===== src/rtl/udp_tx_arb_pkg.sv =====
// Shared types and constants for the UDP transmit arbiter.
package udp_tx_arb_pkg;

    localparam int         DATA_W    = 32;
    localparam logic [7:0] TAG_MAGIC = 8'hA5;

    typedef enum logic [1:0] {
        ST_IDLE,
        ST_TAG,
        ST_PASS,
        ST_DROP
    } arb_state_t;

endpackage


===== src/rtl/udp_tx_arbiter_rr_pick.sv =====
// rr_pick: combinational round-robin picker; returns the first requester found
// when scanning upward from last+1 (mod N), plus a hit flag.
module rr_pick #(
    parameter int N     = 4,
    parameter int IDX_W = (N > 1) ? $clog2(N) : 1
) (
    input  logic [N-1:0]     req,
    input  logic [IDX_W-1:0] last,
    output logic [IDX_W-1:0] grant,
    output logic             hit
);

    logic [IDX_W-1:0] idx;

    always_comb begin
        grant = '0;
        hit   = 1'b0;
        idx   = '0;
        for (int i = 1; i <= N; i++) begin
            idx = IDX_W'((int'(last) + i) % N);
            if (!hit && req[idx]) begin
                grant = idx;
                hit   = 1'b1;
            end
        end
    end

endmodule


===== src/rtl/udp_tx_arbiter.sv =====
// Packet-granular round-robin arbiter feeding the UDP core's AXI-Stream TX input,
// with per-datagram length limiting. Define UDP_TX_ARB_TAG_EN to prepend a tag word.
module udp_tx_arbiter
    import udp_tx_arb_pkg::*;
#(
    parameter int N_SRC     = 4,
    parameter int MAX_WORDS = 366
) (
    input  logic                      aclk,
    input  logic                      areset,
    input  logic [N_SRC*DATA_W-1:0]   s_axis_tdata,
    input  logic [N_SRC-1:0]          s_axis_tvalid,
    input  logic [N_SRC-1:0]          s_axis_tlast,
    output logic [N_SRC-1:0]          s_axis_tready,
    output logic [DATA_W-1:0]         m_axis_tdata,
    output logic                      m_axis_tvalid,
    output logic                      m_axis_tlast,
    input  logic                      m_axis_tready,
    output logic [$clog2(N_SRC)-1:0]  grant_id,
    output logic                      busy,
    output logic                      trunc_pulse
);

    localparam int IDX_W = $clog2(N_SRC);
    localparam int CNT_W = $clog2(MAX_WORDS + 1);

    arb_state_t          state;
    logic [IDX_W-1:0]    last_grant;
    logic [CNT_W-1:0]    word_cnt;
    logic [IDX_W-1:0]    pick_idx;
    logic                pick_hit;
    logic [DATA_W-1:0]   sel_data;
    logic                sel_valid;
    logic                sel_last;
    logic                at_limit;

`ifdef UDP_TX_ARB_TAG_EN
    logic [15:0]         pkt_cnt [N_SRC];
`endif

    rr_pick #(
        .N     (N_SRC),
        .IDX_W (IDX_W)
    ) u_rr_pick (
        .req   (s_axis_tvalid),
        .last  (last_grant),
        .grant (pick_idx),
        .hit   (pick_hit)
    );

    assign sel_data  = s_axis_tdata[grant_id*DATA_W +: DATA_W];
    assign sel_valid = s_axis_tvalid[grant_id];
    assign sel_last  = s_axis_tlast[grant_id];
    // The beat that fills the datagram is the one taken while the count reads MAX_WORDS-1.
    assign at_limit  = (word_cnt == CNT_W'(MAX_WORDS - 1));
    assign busy      = (state != ST_IDLE);

    always_comb begin
        // NOTE: every output is given a default first so no branch can infer a latch.
        m_axis_tdata  = sel_data;
        m_axis_tvalid = 1'b0;
        m_axis_tlast  = 1'b0;
        s_axis_tready = '0;
        case (state)
`ifdef UDP_TX_ARB_TAG_EN
            ST_TAG: begin
                m_axis_tdata  = {TAG_MAGIC, 8'(grant_id), pkt_cnt[grant_id]};
                m_axis_tvalid = 1'b1;
            end
`endif
            ST_PASS: begin
                m_axis_tvalid           = sel_valid;
                m_axis_tlast            = sel_valid & (sel_last | at_limit);
                s_axis_tready[grant_id] = m_axis_tready;
            end
            ST_DROP: begin
                s_axis_tready[grant_id] = 1'b1;
            end
            default: ;
        endcase
    end

    always_ff @(posedge aclk) begin
        // NOTE: sequential state uses non-blocking assignments so all registers see pre-edge values.
        if (areset) begin
            state       <= ST_IDLE;
            last_grant  <= IDX_W'(N_SRC - 1);
            grant_id    <= '0;
            word_cnt    <= '0;
            trunc_pulse <= 1'b0;
`ifdef UDP_TX_ARB_TAG_EN
            // NOTE: this small array is reset explicitly because its contents appear in the tag word.
            for (int i = 0; i < N_SRC; i++) pkt_cnt[i] <= '0;
`endif
        end else begin
            trunc_pulse <= 1'b0;
            case (state)
                ST_IDLE: begin
                    if (pick_hit) begin
                        grant_id   <= pick_idx;
                        last_grant <= pick_idx;
                        word_cnt   <= '0;
`ifdef UDP_TX_ARB_TAG_EN
                        state      <= ST_TAG;
`else
                        state      <= ST_PASS;
`endif
                    end
                end
`ifdef UDP_TX_ARB_TAG_EN
                ST_TAG: begin
                    if (m_axis_tready) begin
                        word_cnt          <= word_cnt + CNT_W'(1);
                        pkt_cnt[grant_id] <= pkt_cnt[grant_id] + 16'd1;
                        state             <= ST_PASS;
                    end
                end
`endif
                ST_PASS: begin
                    if (sel_valid && m_axis_tready) begin
                        word_cnt <= word_cnt + CNT_W'(1);
                        if (sel_last) begin
                            state <= ST_IDLE;
                        end else if (at_limit) begin
                            trunc_pulse <= 1'b1;
                            state       <= ST_DROP;
                        end
                    end
                end
                ST_DROP: begin
                    if (sel_valid && sel_last) state <= ST_IDLE;
                end
                default: state <= ST_IDLE;
            endcase
        end
    end

endmodule


===== config.mk =====
export PLATFORM = ihp-sg13g2
export DESIGN_NAME = udp_tx_arbiter
export DESIGN_NICKNAME = d
export VERILOG_FILES = /design/src/rtl/udp_tx_arb_pkg.sv /design/src/rtl/udp_tx_arbiter_rr_pick.sv /design/src/rtl/udp_tx_arbiter.sv
export SDC_FILE = /design/constraint.sdc
export NUM_CORES = 1
export LEC_CHECK = 0
export BUFFER_PORTS_ARGS = -buffer_cell sg13g2_buf_2
export CORE_UTILIZATION = 41
export CTS_BUF_LIST = sg13g2_buf_2
export CTS_CLUSTER_DIAMETER = 80
export CTS_CLUSTER_SIZE = 4
export DETAILED_ROUTE_END_ITERATION = 8
export GPL_TIMING_DRIVEN = 1
export PLACE_DENSITY = 0.92
export SYNTH_ARGS = -nofsm -noshare
export SYNTH_HDL_FRONTEND = slang
export SYNTH_SLANG_ARGS = --single-unit

===== constraint.sdc =====
create_clock -name aclk -period 1.31 [get_ports aclk]
set_clock_uncertainty 0.05 [all_clocks]
set_input_delay 0.262 -clock aclk [delete_from_list [all_inputs] [get_ports aclk]]
set_output_delay 0.262 -clock aclk [all_outputs]
set_load 0.005 [all_outputs]

## Yosys cells after proc, flatten, opt, wreduce, memory -nomap -nowiden

Cells that the tools add are included.

- Bits in registers: 16
- Input port bits: 139
- Output and inout bits: 42
- Logic and storage cells: 80

- Add/sub/neg operators: 5
- Magnitude comparators: 6
- Equality and inequality tests: 7
- Shift-type cells: 1
- Mux-type cells: 35
- Bitwise operators: 5
- Reductions and logical operators: 16

Operators with widths:

| cell | count |
|---|---|
| $shiftx 128x8->32 | 1 |
| $mux 2 | 9 |
| $mux 9 | 2 |
| $pmux 9 s2 | 1 |
| $lt 2x3->1 const B | 5 |
| $mux 1 | 14 |
| $bmux 1 s2 | 6 |
| $add 9x1->9 const B | 1 |
| $eq 9x9->1 const B | 1 |
| $pmux 4 s2 | 1 |
| $logic_and 1x1->1 | 6 |
| $ne 2x2->1 const B | 3 |
| $pmux 2 s3 | 1 |
| $add 2x1->2 const B | 2 |
| $add 2x2->2 const B | 2 |
| $and 4x4->4 | 1 |
| $eq 2x2->1 const B | 2 |
| $reduce_and 4->1 | 1 |
| $reduce_bool 2->1 | 2 |
| $reduce_or 4->1 | 1 |
| $logic_not 1->1 | 3 |
| $ne 3x3->1 const B | 1 |
| $reduce_and 3->1 | 1 |
| $demux 1 s2 | 1 |
| other kinds (6) | 7 |

## Logic depth before layout (Yosys ltp)

Gate-level depths: netlist of run 1.

- Depth after elaboration: 15
- Gate-level depth with buffers: 6
- Mapped depth without buffers: 4

## Cells and area by module

Synthesis of run 1 repeated with hierarchy kept, for this count alone.

- Cell total of the unflattened synthesis: 157
- Area total of the unflattened synthesis: 3091.7 sq um

Modules (own cells, without submodules):

| module | instances | cells each | area each (sq um) | sequential area each (sq um) |
|---|---|---|---|---|
| udp_tx_arbiter | 1 | 142 | 2943.0 | 783.8 |
| rr_pick | 1 | 15 | 148.7 | 0.0 |

## Least setup slack after synthesis of run 1

No wires, ideal clock.

- Path kind: reg-to-output
- Start: register grant_id[1]
- End: output m_axis_tdata[25]
- Data arrival time: 0.827 ns
- Required time: 0.998 ns
- Slack: 0.171 ns
- Cell stages (with the launch flop): 4
- Buffers on the path: 2
- Path through: dfrbpq_1 buf_4 buf_2 mux4_1

- Cells in the longest elaborated chain, start to end: 1

Ends and longest elaborated chain:

| what | line | source |
|---|---|---|
| start, declared | udp_tx_arbiter.sv:19 | `output logic [$clog2(N_SRC)-1:0] grant_id,` |
| start signal, assigned | udp_tx_arbiter.sv:100 | `grant_id <= pick_idx;` |
| $shiftx 128x8->32 | udp_tx_arbiter.sv:51 | `assign sel_data = s_axis_tdata[grant_id*DATA_W +: DATA_W];` |
| end, declared | udp_tx_arbiter.sv:15 | `output logic [DATA_W-1:0] m_axis_tdata,` |

No other way between the ends.

## Worst setup path after layout of run 1

- Start: register grant_id[1]
- End: output m_axis_tlast

- Cells in the longest elaborated chain, start to end: 5
- Elaborated cells on any way between the ends: 7
- Classes of those cells: mux (5); bitwise (2)

Ends and longest elaborated chain:

| what | line | source |
|---|---|---|
| $bmux 1 s2 | udp_tx_arbiter.sv:53 | `assign sel_last = s_axis_tlast[grant_id];` |
| $mux 1 (not written as such) | udp_tx_arbiter.sv:53 |  |
| $or 1x1->1 | udp_tx_arbiter.sv:73 | `m_axis_tlast = sel_valid & (sel_last \| at_limit);` |
| $and 1x1->1 (*) | udp_tx_arbiter.sv:73 |  |
| $mux 1 (*) | udp_tx_arbiter.sv:64 | `case (state)` |
| end, declared | udp_tx_arbiter.sv:17 | `output logic m_axis_tlast,` |

Mark *: on every way between the ends. The rest lies on a longest branch, timed or not. The select of a mux whose other input is x is not followed.

==> flow_metrics.env, run 1 <==
export IMPL_status="completed"
export IMPL_dpl_cell_area_um2=5060
export IMPL_tightest_slew_ps=248
export IMPL_worstSetupPathType="flop to output pin"
export IMPL_fin_nets=514
export IMPL_regArea_um2=789
export IMPL_place_inst=362
export IMPL_grt_max_degree=9
export IMPL_globalplace_congestion=0.648
export IMPL_setup_viol=0
export IMPL_yosys_top_cells_count="34 x mux4_1, 16 x a21oi_1, 16 x dfrbpq_1"
export IMPL_yosys_cell_types_count=29
export IMPL_relSlewSlack=0.901
export IMPL_cts_buffers=5
export IMPL_syn_to_final_growth_pct=66.9
export IMPL_finalWirelength_um=13400
export IMPL_wl_per_cell_um=36.0
export IMPL_grt_overflow=0
export IMPL_clkLatencyLatePin_ps=180
export IMPL_ys_seq_area_frac=0.249
export IMPL_cellPowerDensity_nw_per_um2=317
export IMPL_clockBufferDepth=2
export IMPL_chipWidth_um=123
export IMPL_fillers=340
export IMPL_grt_pass1_wl_um=18600
export IMPL_ys_flop_type="dfrbpq_1"
export IMPL_fmaxAchievable_mhz=774
export IMPL_multi_input_area_um2=2230
export IMPL_period_minus_slack_ps=1290
export IMPL_min_path_type="input port to flop"
export IMPL_drive_gt1_frac=0.555
export IMPL_drtIter0Drc=149
export IMPL_r2r_slack_ps=30
export IMPL_critPathArrivalTime_ps=980
export IMPL_initial_core_util=0.433
export IMPL_hpwl_um=11700
export IMPL_r2r_end="word_cnt[5]"
export IMPL_yosysTopAreaCellShare=0.412
export IMPL_power_leakage_nw=171
export IMPL_synth_most_common_cell="mux4_1"
export IMPL_ys_warn_count=1
export IMPL_cts_sinks=16
export IMPL_htree_levels=2
export IMPL_final_core_util=0.723
export IMPL_syn_inst=159
export IMPL_ant_nets=0
export IMPL_synth_largest_area_cell="mux4_1"
export IMPL_drc=0
export IMPL_core_area_um2=7260
export IMPL_clk_pin_slew_worst_paths_ps=50
export IMPL_fin_cells=373
export IMPL_fanout_violations=0
export IMPL_clockRootBuffer="buf_2"
export IMPL_power_mw=1.66
export IMPL_rsz0062_at_grt="true"
export IMPL_cp_data_required_time_ps=1000
export IMPL_ctsHoldBuffers=0
export IMPL_cp_end_kind="output pin"
export IMPL_antenna_found_initial=0
export IMPL_critPathMaxFanout=7
export IMPL_die_area_um2=15000
export IMPL_cp_endpoint="m_axis_tlast"
export IMPL_vias=2235
export IMPL_taps=0
export IMPL_period_share=0.987
export IMPL_dr_pass1_iters=4
export IMPL_portBuffers=180
export IMPL_viasPerCell=5.99
export IMPL_rows=22
export IMPL_die_y_um=123
export IMPL_syn_area_um2=3150
export IMPL_cts_tree="done"
export IMPL_io_pins=181
export IMPL_cp_startpoint="grant_id[1]"
export IMPL_antennaDiodeCount=0
export IMPL_hold_viol=0
export IMPL_vdd_drop_max_mv=5.91
export IMPL_reg2reg_depth=6
export IMPL_first_global_vias=2186
export IMPL_drv_cap=0
export IMPL_gr_usage_all_layers=0.114
export IMPL_synthTopCellsByArea="mux4_1 41%, dfrbpq_1 25%, a21oi_1 4.6%, mux2_1 3.5%, and2_1 2.6%"
export IMPL_ys_seq_elements=16
export IMPL_stdcell_area_um2=5250
export IMPL_slew_violations=0
export IMPL_avgSynthCellArea_um2=19.8
export IMPL_timing_rr_start="grant_id[1]"
export IMPL_cp_start_kind="flop"
-- cells in the final DEF, fill, tap and decap left out, types with 2 or more instances in the layout --
master / n
mux2_1: 6
nand2_1: 6
buf_4: 2
buf_1: 11
or2_1: 2
and2_1: 9
a21oi_1: 16
tiehi: 16
and3_1: 3
nand4_1: 4
nor2_1: 11
a21o_1: 2
buf_8: 11
nand3_1: 6
nor3_1: 3
inv_1: 3
mux4_1: 34
nor2b_1: 3
dfrbpq_1: 13
nand2b_1: 6
buf_2: 186
dfrbpq_2: 3
o21ai_1: 6
nand3b_1: 2
-- power breakdown --
part	internal (mW)	switching [mW]
Sequential	0.676	0.0186
Clock	0.0756	0.109
Combinational	0.502	0.283
-- cell families after synthesis --
logic type / share of synthesized area
buffers and inverters: 0.0444
and+or+nand+nor: 0.179
other: 0.00231
AOI/OAI and AO/OA: 0.0749
DFF: 0.249
xor gates and xnor gates: 0.00461
muxes: 0.446
-- sequential cells by signal, summed over array words and instances (netlist names) --
name         flops
grant_id         2
trunc_pulse      1
last_grant       2
word_cnt         9
state            2
-- per-stage QoR --
step                setup WS [ps]  hold slack (ps)  setup TNS, ps
global placement             56.1              272              0
finish                       17.6              210              0
global route                -76.6              198           -420
detailed placement           26.6              272              0
floorplan                     171              244              0
CTS                          6.88              197              0
-- critical path, stage by stage, from the launching register on --
cell,delay [ps]
dfrbpq_2,230
buf_8,110
buf_8,90
mux4_1,140
nor2_1,100
nor2b_2,50
buf_2,80
-- worst min-delay path by stage --
stage | depth (start not counted) | slack, ps | from | endpoint
detailed placement | 2 | 270 | last_grant[0] | last_grant[0]
floorplan | 2 | 240 | last_grant[0] | last_grant[0]
global route | 2 | 200 | areset | word_cnt[0]
finish | 2 | 210 | areset | state[1]
CTS | 2 | 200 | areset | state[1]
global placement | 2 | 270 | last_grant[0] | last_grant[0]
-- metal layers --
metal / GRT usage / part of all wire / routed length [um]
Metal5: 0 / 0 / 0
Metal4: 0.00215 / 0.053 / 709
Metal3: 0.146 / 0.35 / 4730
Metal2: 0.332 / 0.59 / 7980
-- final cells by class --
type | instances | share of cell area
Multi-Input combinational cell | 127 | 0.425
Timing Repair Buffer | 206 | 0.391
Sequential cell | 16 | 0.150
Tie cell | 16 | 0.0221
Clock buffer | 5 | 0.00863
Inverter | 3 | 0.00311
-- timing repair --
| action | in CTS | in global routing |
|---|---|---|
| setup buffers | 4 | 3 |
| pin swaps | 0 | 3 |
| resized for setup | 6 | 10 |
| setup endpoints to repair | 36 | 24 |
No activity file was read; power rests on OpenSTA's default activity.
==> inputs of run 2 (changes only) <==
--- a/config.mk
+++ b/config.mk
@@ -6,8 +6,9 @@
 export NUM_CORES = 1
 export LEC_CHECK = 0
 export BUFFER_PORTS_ARGS = -buffer_cell sg13g2_buf_2
-export CORE_UTILIZATION = 41
-export CTS_BUF_LIST = sg13g2_buf_2
+export CELL_PAD_IN_SITES_DETAIL_PLACEMENT = 2
+export CELL_PAD_IN_SITES_GLOBAL_PLACEMENT = 2
+export CORE_UTILIZATION = 23
 export CTS_CLUSTER_DIAMETER = 80
 export CTS_CLUSTER_SIZE = 4
 export DETAILED_ROUTE_END_ITERATION = 8
==> flow_metrics.env, run 2 (synthesized netlist as in run 1, its figures left out) <==
export IMPL_status="completed"
export IMPL_crit_path_cell_trace="buf_8 -> buf_16 -> buf_16 -> mux4_1 -> buf_2"
export IMPL_swShare=0.243
export IMPL_power_leakage_nw=524
export IMPL_viasPerCell=5.62
export IMPL_fanout_violations=0
export IMPL_hold_viol=0
export IMPL_slew_violations=0
export IMPL_drc=0
export IMPL_worst_path_max_delay_cell="mux4_1"
export IMPL_antennaDiodeCount=0
export IMPL_first_global_vias=2251
export IMPL_cp_data_required_time_ps=1000
export IMPL_power_mw=1.75
export IMPL_layout_commonest_cell="buf_2"
export IMPL_syn_to_final_growth_pct=69.5
export IMPL_rsz0062_at_grt="true"
export IMPL_fin_nets=518
export IMPL_clockRootBuffer="buf_4"
export IMPL_grt_max_degree=9
export IMPL_cp_start_kind="flop"
export IMPL_clockBufferDepth=2
export IMPL_largest_register_ff_count=9
export IMPL_portBuffers=180
export IMPL_antenna_found_initial=0
export IMPL_die_y_um=152
export IMPL_grt_overflow=0
export IMPL_clkLatencyLatePin_ps=190
export IMPL_dr_pass1_iters=4
export IMPL_ctsHoldBuffers=0
export IMPL_drive_gt1_frac=0.570
export IMPL_initial_core_util=0.238
export IMPL_rows=30
export IMPL_cts_tree="done"
export IMPL_clk_pin_slew_worst_paths_ps=40
export IMPL_globalplace_congestion=0.624
export IMPL_core_area_um2=13200
export IMPL_p_comb_frac=0.456
export IMPL_taps=0
export IMPL_vdd_drop_max_mv=5.67
export IMPL_period_minus_slack_ps=1280
export IMPL_power_frac_clock=0.147
export IMPL_chipWidth_um=152
export IMPL_hold_slack_ps=218
export IMPL_vias=2118
export IMPL_worst_path_buf_inv=4
export IMPL_p_int_mw=1.33
export IMPL_drtIter0Drc=98
export IMPL_die_area_um2=23100
export IMPL_min_path_type="input port to flop"
export IMPL_final_core_util=0.403
export IMPL_relSlewSlack=0.919
export IMPL_io_pins=181
export IMPL_cp_top_family="buffers and inverters"
export IMPL_hpwl_um=12600
export IMPL_critPathMaxFanout=8
export IMPL_p_seq_frac=0.397
export IMPL_path_common_cell="buf_16"
export IMPL_critPathArrivalTime_ps=970
export IMPL_cp_end_kind="output pin"
export IMPL_cts_buffers=5
export IMPL_htree_levels=2
export IMPL_grt_pass1_wl_um=20100
export IMPL_slowest_delay_ps=230
export IMPL_cellPowerDensity_nw_per_um2=328
export IMPL_wl_per_cell_um=38.8
export IMPL_cts_sinks=16
export IMPL_ant_nets=0
export IMPL_period_share=0.980
export IMPL_tightest_slew_ps=203
export IMPL_finalWirelength_um=14600
export IMPL_fillers=908
export IMPL_gr_usage_all_layers=0.0797
export IMPL_final_cell_mix="184 x buf_2, 34 x mux4_1, 16 x a21oi_1, 16 x tiehi, 12 x buf_1"
export IMPL_fmaxAchievable_mhz=779
export IMPL_worstSetupPathType="flop to output pin"
export IMPL_setup_viol=0
export IMPL_regMostFlops="word_cnt"
export IMPL_drv_cap=0
export IMPL_p_sw_mw=0.425
==> run 2: changes by cell type in the layout (fill, tap and decap cells not counted), sizes merged <==
cell | before | now
buf | 211 | 215
==> run 2: power by group through the flow <==
stage | registers [mW] | logic (mW) | clock network (mW)
finish | 0.696 | 0.798 | 0.256
global route | 0.698 | 0.852 | 0.281
CTS | 0.695 | 0.756 | 0.260
detailed placement | 0.700 | 0.734 | 0
global placement | 0.698 | 0.710 | 0
floorplan | 0.694 | 0.373 | 0
==> run 2: per-stage QoR <==
stage / cells / worst slack (ps) / instance area (um^2) / TNS (ps)
final: 377 / 26.1 / 5340 / 0
after global routing: 377 / -19.8 / 5340 / -92.2
after CTS: 371 / 0.0738 / 5160 / 0
after detailed placement: 365 / -236 / 5000 / -1650
after global placement: 364 / 89.7 / 5000 / 0
after floorplan: 174 / 171 / 3260 / 0
==> run 2: what timing repair did <==
action | CTS | global route
endpoints found under the setup margin | 35 | 26
gates resized for setup | 13 | 16
setup buffers | 1 | 6
pin swaps | 0 | 2
==> run 2: area by class of cell <==
type	instances	area (um^2)	share of cell area
Sequential cell	16	795	0.149
Timing Repair Buffer	210	2100	0.393
Inverter	3	16.3	0.00306
Tie cell	16	116	0.0218
Multi-Input combinational cell	127	2240	0.420
Clock buffer	5	72.6	0.0136
==> run 2: worst reg2reg max path, stage delays in order, from the launching register on <==
cell and delay (ps):
dfrbpq_2 210, mux4_1 250, buf_1 90, nand3_1 100, buf_1 140, a21oi_1 120
mux2_1 180
==> run 2: path summary, 6_finish.rpt <==
path / startpoint / to / slack, ps / cells past startpoint
worst min-delay path: areset / grant_id[1] / 220 / 2
worst max register to register: grant_id[1] / word_cnt[5] / 60 / 6
worst min register to register: last_grant[0] / last_grant[0] / 310 / 2
worst max-delay path: grant_id[1] / m_axis_tdata[23] / 30 / 5
==> run 2: per-layer routing <==
metal   GRT usage  wire (um)  share of wire  vias to the layer above
Metal4    0.00157        273          0.019                        0
Metal1          -          -              -                     1098
Metal5          0          0              0                        -
Metal2      0.227       8910           0.61                      988
Metal3      0.106       5440           0.37                       32
==> inputs of run 3 (changes only) <==
--- a/config.mk
+++ b/config.mk
@@ -5,15 +5,15 @@
 export SDC_FILE = /design/constraint.sdc
 export NUM_CORES = 1
 export LEC_CHECK = 0
-export BUFFER_PORTS_ARGS = -buffer_cell sg13g2_buf_2
 export CELL_PAD_IN_SITES_DETAIL_PLACEMENT = 2
 export CELL_PAD_IN_SITES_GLOBAL_PLACEMENT = 2
-export CORE_UTILIZATION = 23
+export CORE_UTILIZATION = 36
 export CTS_CLUSTER_DIAMETER = 80
 export CTS_CLUSTER_SIZE = 4
 export DETAILED_ROUTE_END_ITERATION = 8
+export DONT_BUFFER_PORTS = 1
 export GPL_TIMING_DRIVEN = 1
-export PLACE_DENSITY = 0.92
+export PLACE_DENSITY = 0.9
 export SYNTH_ARGS = -nofsm -noshare
 export SYNTH_HDL_FRONTEND = slang
 export SYNTH_SLANG_ARGS = --single-unit
==> flow_metrics.env, run 3 (synthesized netlist as in run 1, its figures left out) <==
export IMPL_status="completed"
export IMPL_holdPathStages=1
export IMPL_reg2reg_depth=5
export IMPL_finalWirelength_um=10500
export IMPL_fanout_violations=0
export IMPL_grt_max_degree=9
export IMPL_antenna_found_initial=0
export IMPL_cellPowerDensity_nw_per_um2=411
export IMPL_fmaxAchievable_mhz=798
export IMPL_grt_overflow=0
export IMPL_rows=24
export IMPL_period_share=0.956
export IMPL_gr_usage_all_layers=0.0816
export IMPL_chipWidth_um=129
export IMPL_drive_gt1_frac=0.116
export IMPL_cp_data_required_time_ps=1000
export IMPL_htree_levels=2
export IMPL_setup_viol=0
export IMPL_critPathMaxFanout=8
export IMPL_fin_nets=331
export IMPL_power_mw=1.44
export IMPL_final_cell_mix="34 x mux4_1, 16 x a21oi_1, 16 x tiehi, 14 x dfrbpq_1, 13 x buf_1"
export IMPL_cts_sinks=16
export IMPL_hpwl_um=9280
export IMPL_worstSetupPathType="flop to output pin"
export IMPL_place_worst_setup_slack_ps=69.3
export IMPL_largest_register_ff_count=9
export IMPL_power_frac_clock=0.183
export IMPL_cp_end_kind="output pin"
export IMPL_drc=0
export IMPL_swShare=0.236
export IMPL_tightest_slew_ps=296
export IMPL_drv_cap=0
export IMPL_timing_final_ws_setup_ps=57.6
export IMPL_path_common_cell="buf_8"
export IMPL_die_area_um2=16500
export IMPL_worst_path_buf_inv=3
export IMPL_min_path_type="input port to flop"
export IMPL_cts_tree="done"
export IMPL_taps=0
export IMPL_layout_commonest_cell="mux4_1"
export IMPL_final_core_util=0.414
export IMPL_clockRootBuffer="buf_4"
export IMPL_cp_start_kind="flop"
export IMPL_portBuffers=0
export IMPL_globalplace_congestion=0.501
export IMPL_viasPerCell=7.98
export IMPL_slew_violations=0
export IMPL_cts_buffers=5
export IMPL_tns_ps=0
export IMPL_p_seq_frac=0.484
export IMPL_slowest_delay_ps=260
export IMPL_vias=1517
export IMPL_syn_to_final_growth_pct=11.0
export IMPL_dr_pass1_iters=4
export IMPL_worst_path_max_delay_cell="mux4_1"
export IMPL_io_pins=181
export IMPL_grt_pass1_wl_um=14200
export IMPL_cp_top_family="buffers and inverters"
export IMPL_hold_viol=0
export IMPL_p_sw_mw=0.339
export IMPL_clockBufferDepth=2
export IMPL_vdd_drop_max_mv=3.78
export IMPL_core_area_um2=8450
export IMPL_drtIter0Drc=114
export IMPL_clkLatencyLatePin_ps=190
export IMPL_critPathArrivalTime_ps=940
export IMPL_worstSetupPathDepth=4
export IMPL_initial_core_util=0.373
export IMPL_p_int_mw=1.10
export IMPL_die_y_um=129
export IMPL_power_leakage_nw=321
export IMPL_clk_pin_slew_worst_paths_ps=40
export IMPL_wl_per_cell_um=55.1
export IMPL_antennaDiodeCount=0
export IMPL_relSlewSlack=0.882
export IMPL_ant_nets=0
export IMPL_regMostFlops="word_cnt"
export IMPL_period_minus_slack_ps=1250
export IMPL_p_comb_frac=0.332
export IMPL_first_global_vias=1513
export IMPL_crit_path_cell_trace="buf_8 -> buf_8 -> buf_8 -> mux4_1"
run 3: timing repair:
action / CTS / global route
pin swaps: 0 / 2
hold buffers: 0 / 0
hold endpoints to repair: 0 / 0
setup endpoints to repair: 26 / 10
gates resized for setup: 6 / 3
setup buffers: 1 / 5
run 3: metal layers:
metal / GRT usage / vias to the layer above / wire (um)
Metal4: 0 / 0 / 327
Metal2: 0.232 / 756 / 5960
Metal1: - / 726 / -
Metal5: 0 / - / 0
Metal3: 0.109 / 35 / 4180
run 3: area by class of cell:
class | count | area, um^2
tie | 16 | 116
inverter | 3 | 16.3
clock buffer | 5 | 72.6
fill | 562 | 4950
timing repair buffer | 23 | 269
multi-input combinational | 127 | 2230
sequential | 16 | 787
run 3: worst paths after layout:
| kind | from | endpoint | slack (ps) |
|---|---|---|---|
| worst min register to register | last_grant[0] | last_grant[0] | 300 |
| worst min-delay path | areset | grant_id[1] | 80 |
| worst max register to register | grant_id[1] | word_cnt[6] | 170 |
| worst max-delay path | grant_id[1] | m_axis_tdata[9] | 60 |
run 3: power by group through the flow:
stage	clock, mW	sequential, mW	combinational, mW
after global placement	0	0.700	0.454
after floorplan	0	0.694	0.373
after CTS	0.269	0.696	0.473
final	0.263	0.696	0.477
after detailed placement	0	0.701	0.467
after global routing	0.286	0.698	0.510
run 3: stage by stage:
| step | instance area [um^2] | std cells | hold WS, ps |
|---|---|---|---|
| final | 3490 | 190 | 76.3 |
| after floorplan | 3260 | 174 | 244 |
| after global routing | 3490 | 190 | 69.2 |
| after global placement | 3350 | 181 | 274 |
| after detailed placement | 3350 | 181 | 276 |
| after CTS | 3440 | 186 | 78.2 |
